===== config.mk =====
export PLATFORM = ihp-sg13g2
export DESIGN_NAME = hpdcache_demux
export DESIGN_NICKNAME = d
export VERILOG_FILES = /design/src/rtl/hpdcache_demux_pkg.sv /design/src/rtl/hpdcache_demux_slot.sv /design/src/rtl/hpdcache_demux.sv
export SDC_FILE = /design/constraint.sdc
export NUM_CORES = 1
export LEC_CHECK = 0
export BUFFER_PORTS_ARGS = -buffer_cell sg13g2_buf_2
export CAP_MARGIN = 0
export CORE_UTILIZATION = 45
export CTS_CLUSTER_SIZE = 6
export DETAILED_ROUTE_END_ITERATION = 10
export PLACE_DENSITY = 0.85
export SYNTH_ARGS = -nofsm -noshare
export SYNTH_HDL_FRONTEND = slang
export SYNTH_HIERARCHICAL = 1
export SYNTH_SLANG_ARGS = --single-unit

===== constraint.sdc =====
create_clock -name clk_i -period 0.9 [get_ports clk_i]
set_input_delay 0.225 -clock clk_i [delete_from_list [all_inputs] [get_ports clk_i]]
set_output_delay 0.225 -clock clk_i [all_outputs]
set_load 0.02 [all_outputs]

===== src/rtl/hpdcache_demux_pkg.sv =====
// Shared helpers for the hpdcache stream demultiplexer.
// The one-hot selector checks work on a fixed-width vector, which caps NOUTPUT at MAX_OUTPUTS.
package hpdcache_demux_pkg;

  localparam int unsigned MAX_OUTPUTS = 32;

  typedef logic [MAX_OUTPUTS-1:0] wide_vec_t;

  function automatic logic is_one_hot(input wide_vec_t v);
    int unsigned cnt;
    cnt = 0;
    for (int unsigned i = 0; i < MAX_OUTPUTS; i++) begin
      if (v[i]) cnt++;
    end
    return (cnt == 1);
  endfunction

  // Index of the highest set bit; only meaningful when is_one_hot() holds.
  function automatic int unsigned one_hot_index(input wide_vec_t v);
    int unsigned idx;
    idx = 0;
    for (int unsigned i = 0; i < MAX_OUTPUTS; i++) begin
      if (v[i]) idx = i;
    end
    return idx;
  endfunction

endpackage


===== src/rtl/hpdcache_demux_slot.sv =====
// Single-entry elastic buffer for one demux output.
// It can accept a new entry while its current entry drains, so there is no bubble.
module hpdcache_demux_slot
  import hpdcache_demux_pkg::*;
#(
  parameter int unsigned DATA_WIDTH = 32
) (
  input  logic                  clk,
  input  logic                  rst_n,
  input  logic                  load,
  input  logic [DATA_WIDTH-1:0] load_data,
  input  logic                  ready,
  output logic                  valid,
  output logic [DATA_WIDTH-1:0] data,
  output logic                  can_load
);

  assign can_load = !valid || ready;

  always_ff @(posedge clk or negedge rst_n) begin
    if (!rst_n) begin
      valid <= 1'b0;
      data  <= '0;
    end else if (load) begin
      valid <= 1'b1;
      data  <= load_data;
    end else if (ready) begin
      valid <= 1'b0;
    end
  end

endmodule


===== src/rtl/hpdcache_demux.sv =====
// Registered valid/ready demultiplexer: one input stream fans out to NOUTPUT buffered outputs.
// Transactions carrying an invalid selector are consumed, dropped and reported on sel_err_o.
module hpdcache_demux
  import hpdcache_demux_pkg::*;
#(
  parameter  int unsigned NOUTPUT     = 2,
  parameter  int unsigned DATA_WIDTH  = 32,
  parameter  bit          ONE_HOT_SEL = 1'b0,
  localparam int unsigned SEL_WIDTH   = ONE_HOT_SEL ? NOUTPUT : $clog2(NOUTPUT)
) (
  input  logic                                clk_i,
  input  logic                                rst_ni,
  input  logic                                in_valid_i,
  output logic                                in_ready_o,
  input  logic [SEL_WIDTH-1:0]                in_sel_i,
  input  logic [DATA_WIDTH-1:0]               in_data_i,
  output logic [NOUTPUT-1:0]                  out_valid_o,
  input  logic [NOUTPUT-1:0]                  out_ready_i,
  output logic [NOUTPUT-1:0][DATA_WIDTH-1:0]  out_data_o,
  output logic                                sel_err_o
);

  localparam int unsigned IDX_WIDTH = $clog2(NOUTPUT);

  typedef logic [DATA_WIDTH-1:0] data_t;
  typedef logic [SEL_WIDTH-1:0]  sel_t;
  typedef logic [IDX_WIDTH-1:0]  idx_t;

  logic         sel_ok;
  idx_t         target;
  logic [NOUTPUT-1:0] load;
  logic [NOUTPUT-1:0] can_load;
  sel_t         sel;
  data_t        data;

  assign sel  = in_sel_i;
  assign data = in_data_i;

  if (ONE_HOT_SEL) begin : g_one_hot
    always_comb begin
      sel_ok = is_one_hot(MAX_OUTPUTS'(sel));
      target = IDX_WIDTH'(one_hot_index(MAX_OUTPUTS'(sel)));
    end
  end else begin : g_binary
    always_comb begin
      sel_ok = (32'(sel) < NOUTPUT);
      target = sel;
    end
  end

  // An invalid selector is always accepted so a bad transaction can never wedge the input.
  assign in_ready_o = sel_ok ? can_load[target] : 1'b1;

  for (genvar k = 0; k < NOUTPUT; k++) begin : g_slot
    assign load[k] = in_valid_i && sel_ok && can_load[k] && (target == IDX_WIDTH'(k));

    hpdcache_demux_slot #(
      .DATA_WIDTH (DATA_WIDTH)
    ) i_slot (
      .clk       (clk_i),
      .rst_n     (rst_ni),
      .load      (load[k]),
      .load_data (data),
      .ready     (out_ready_i[k]),
      .valid     (out_valid_o[k]),
      .data      (out_data_o[k]),
      .can_load  (can_load[k])
    );
  end

  always_ff @(posedge clk_i or negedge rst_ni) begin
    if (!rst_ni) begin
      sel_err_o <= 1'b0;
    end else begin
      sel_err_o <= in_valid_i && !sel_ok;
    end
  end

endmodule


==> out/metrics.yaml <==
routing:
  antenna_left: 0
  routed_wl_um: 9640
  vias: 1626
  drtPass1Iterations: 4
  drc_errors: 0
  via_per_inst: 5.10
  drt_iter0_drc: 106
  wire_per_inst_um: 30.2
floorplan:
  rows: 27
  io-pin-count: 106
  die_h_um: 139
  die_area_sq_um: 19300
  taps: 0
  start_util_pct: 46.0
  core_area_sq_um: 10600
  die_w_um: 139
worst_setup_path:
  path_depth: 4
  cp_max_fo: 2
  crit_type: "reg2out"
  crit_path_start_kind: "flop"
  crit_required_ns: 0.67
  reg2reg_slack_ns: -0.10
  cp_top_family: "simple AND/OR/NAND/NOR gates"
  arrival_ns: 0.91
  critPathBufInv: 1
  path_cells: "nand2b_1, nor2b_2, a21o_1, buf_2"
  cp-startpoint: "g_slot[0].i_slot/valid"
  reg2reg_depth: 7
  cpPeakStageDelay_ns: 0.18
  end_kind: "output pin"
  cpMaxStageDelayCell: "dfrbpq_1"
  regToRegStartpoint: "g_slot[0].i_slot/valid"
  r2r-end: "g_slot[0].i_slot/data[9]"
  crit_end: "in_ready_o"
timing:
  grt_setup_unrepaired: "yes"
  hold_viol_final: 0
  relSlewSlack_pct: 90.1
  finalSetupTns_ns: -3.36
  holdWs_ns: 0.0938
  drv_fanout: 1
  fin_skew_ns: 0.00635
  min_period_ns: 1.13
  worst_pin_slew_ns: 0.249
  final.setup.worst_slack_ns: -0.232
  slew_violations: 0
  fmax_mhz: 884
  fin_crit_sh_pct: 126
  setup_viol: 63
grt:
  first_global_vias: 1922
  groute.usage.overall_pct: 6.71
  grt_start_max_net_pins: 17
  grt_pass1_wl_um: 13900
  antenna_found_initial: 0
  grt-ovfl-total: 0
clock_network:
  hold_buffers: 0
  cts_tree: "done"
  worstSkewPairLatency_ns: 0.33
  clkTransAtPathRegs_ns: 0.03
  htree_num_levels: 4
  cts_made_buffers: 17
  clk_path_buf_depth: 2
  ctsRootBufferMaster: "buf_4"
  cts_num_sinks: 66
power:
  irDropWorstVdd_mv: 6.65
  powerDensity_nw_per_um2: 1240
  p_leak_uw: 0.298
outcome:
  status: "finished with violations"
  failed_checks: "max-fanout violations, negative setup slack"
cells_and_area:
  drive_gt1_share_pct: 56.7
  finalNetCount: 345
  final_cells: 319
  nFillCells: 465
  diodes: 0
  area_growth_pct: 45.5
synthesis:
  avgSynthCellArea_sq_um: 32.9
  syn-num-nets: 186
  yosysUniqueCellTypes: 11
  ys_ff_latch: 66
  syn-instance-count: 148
  yosysSeqAreaShare_pct: 66.4
  ys_warn_count: 5
  syn-cell-area_sq_um: 4870
placement:
  gp_congestion: 0.520
  port_buffers: 104
  place_ws_ns: -0.242
  dp_hpwl_um: 6960
  placedCellCount: 276
flow_run:
  drv_cap: 0
worst_hold_path:
  hold_class: "in2reg"
worst min-delay path by stage:
stage               slack [ns]  cells past startpoint                      start                   endpoint
floorplan                 0.32                      0                     rst_ni   g_slot[0].i_slot/data[0]
global placement          0.31                      1   g_slot[1].i_slot/data[0]   g_slot[1].i_slot/data[0]
detailed placement        0.31                      1  g_slot[1].i_slot/data[27]  g_slot[1].i_slot/data[27]
CTS                       0.08                      2               in_data_i[4]   g_slot[1].i_slot/data[4]
global route              0.05                      2              in_data_i[18]  g_slot[0].i_slot/data[18]
finish                    0.09                      2              in_data_i[14]  g_slot[0].i_slot/data[14]
power by group:
| group | switching (uW) | total, uW | internal (uW) |
|---|---|---|---|
| clock | 846 | 2230 | 1380 |
| sequential | 225 | 4850 | 4630 |
| combinational | 667 | 1670 | 1010 |
logic make-up after synthesis:
group                  count (synthesis)  share of synthesized area [%]
multiplexers                          64                           24.1
flip-flops                            66                           66.4
buffers and inverters                  9                           7.61
AND/OR/NAND/NOR                        7                           1.45
other                                  1                          0.149
AO/OA/AOI/OAI                          1                          0.261
worst register-to-register path, delay by kind of cell, from the launching register on:
family	cells	stage delay (ns)
muxes	1	0.16
DFF	1	0.17
and+or+nand+nor	3	0.29
buffers and inverters	3	0.26
timing repair:
| item | 4_1_cts | 5_1_grt |
|---|---|---|
| setup endpoints to repair | 34 | 90 |
| setup buffers | 5 | 8 |
| gates resized for setup | 12 | 60 |
| pin swaps | 2 | 1 |
Yosys cell counts:
master    instances  area [sq um]
a21o_1            1          12.7
and2_1            1          9.07
and3_1            1          12.7
buf_1             1          7.26
buf_16            8           363
dfrbpq_1         66          3230
mux2_1           58          1050
mux2_2            6           120
nand2b_1          4          36.3
nor2b_2           1          12.7
tielo             1          7.26
cell usage in the layout (no fill, tap or decap), types with 2 or more instances in the layout:
master and n:
buf_2 85, inv_1 14, nand2b_1 4, dfrbpq_2 25
mux2_1 58, dfrbpq_1 41, buf_1 19, mux2_2 6
buf_16 5, buf_4 2, buf_8 55
registers in the layout, summed over array words and instances, names as in the netlist:
register             count
g_slot.i_slot/valid      2
g_slot.i_slot/data      64
per-layer routing:
layer / wire length, um / up-vias / GRT usage [%]
Metal5: 0 / - / 0
Metal2: 5680 / 717 / 16.6
Metal1: - / 904 / -
Metal4: 57 / 0 / 0
Metal3: 3910 / 5 / 10.9
through the flow:
stage	util (%)	cell area (sq um)	power (uW)
2_1_floorplan	-	4870	5500
3_3_place_gp	55.3	5860	6070
3_5_place_dp	55.3	5860	6100
4_1_cts	61.6	6520	8390
5_1_grt	66.9	7080	9060
6_report	66.9	7080	8750
area by class of cell:
type                    instances  area (sq um)  share of cell area [%]
repair buffers                149          2070                    29.2
flip-flops and latches         66          3280                    46.3
clock buffers                  17           392                    5.53
multi-input cells              72          1260                    17.8
tie cells                       1          7.26                   0.102
clock inverters                14          76.2                    1.08
(Power assumes the default switching activity.)
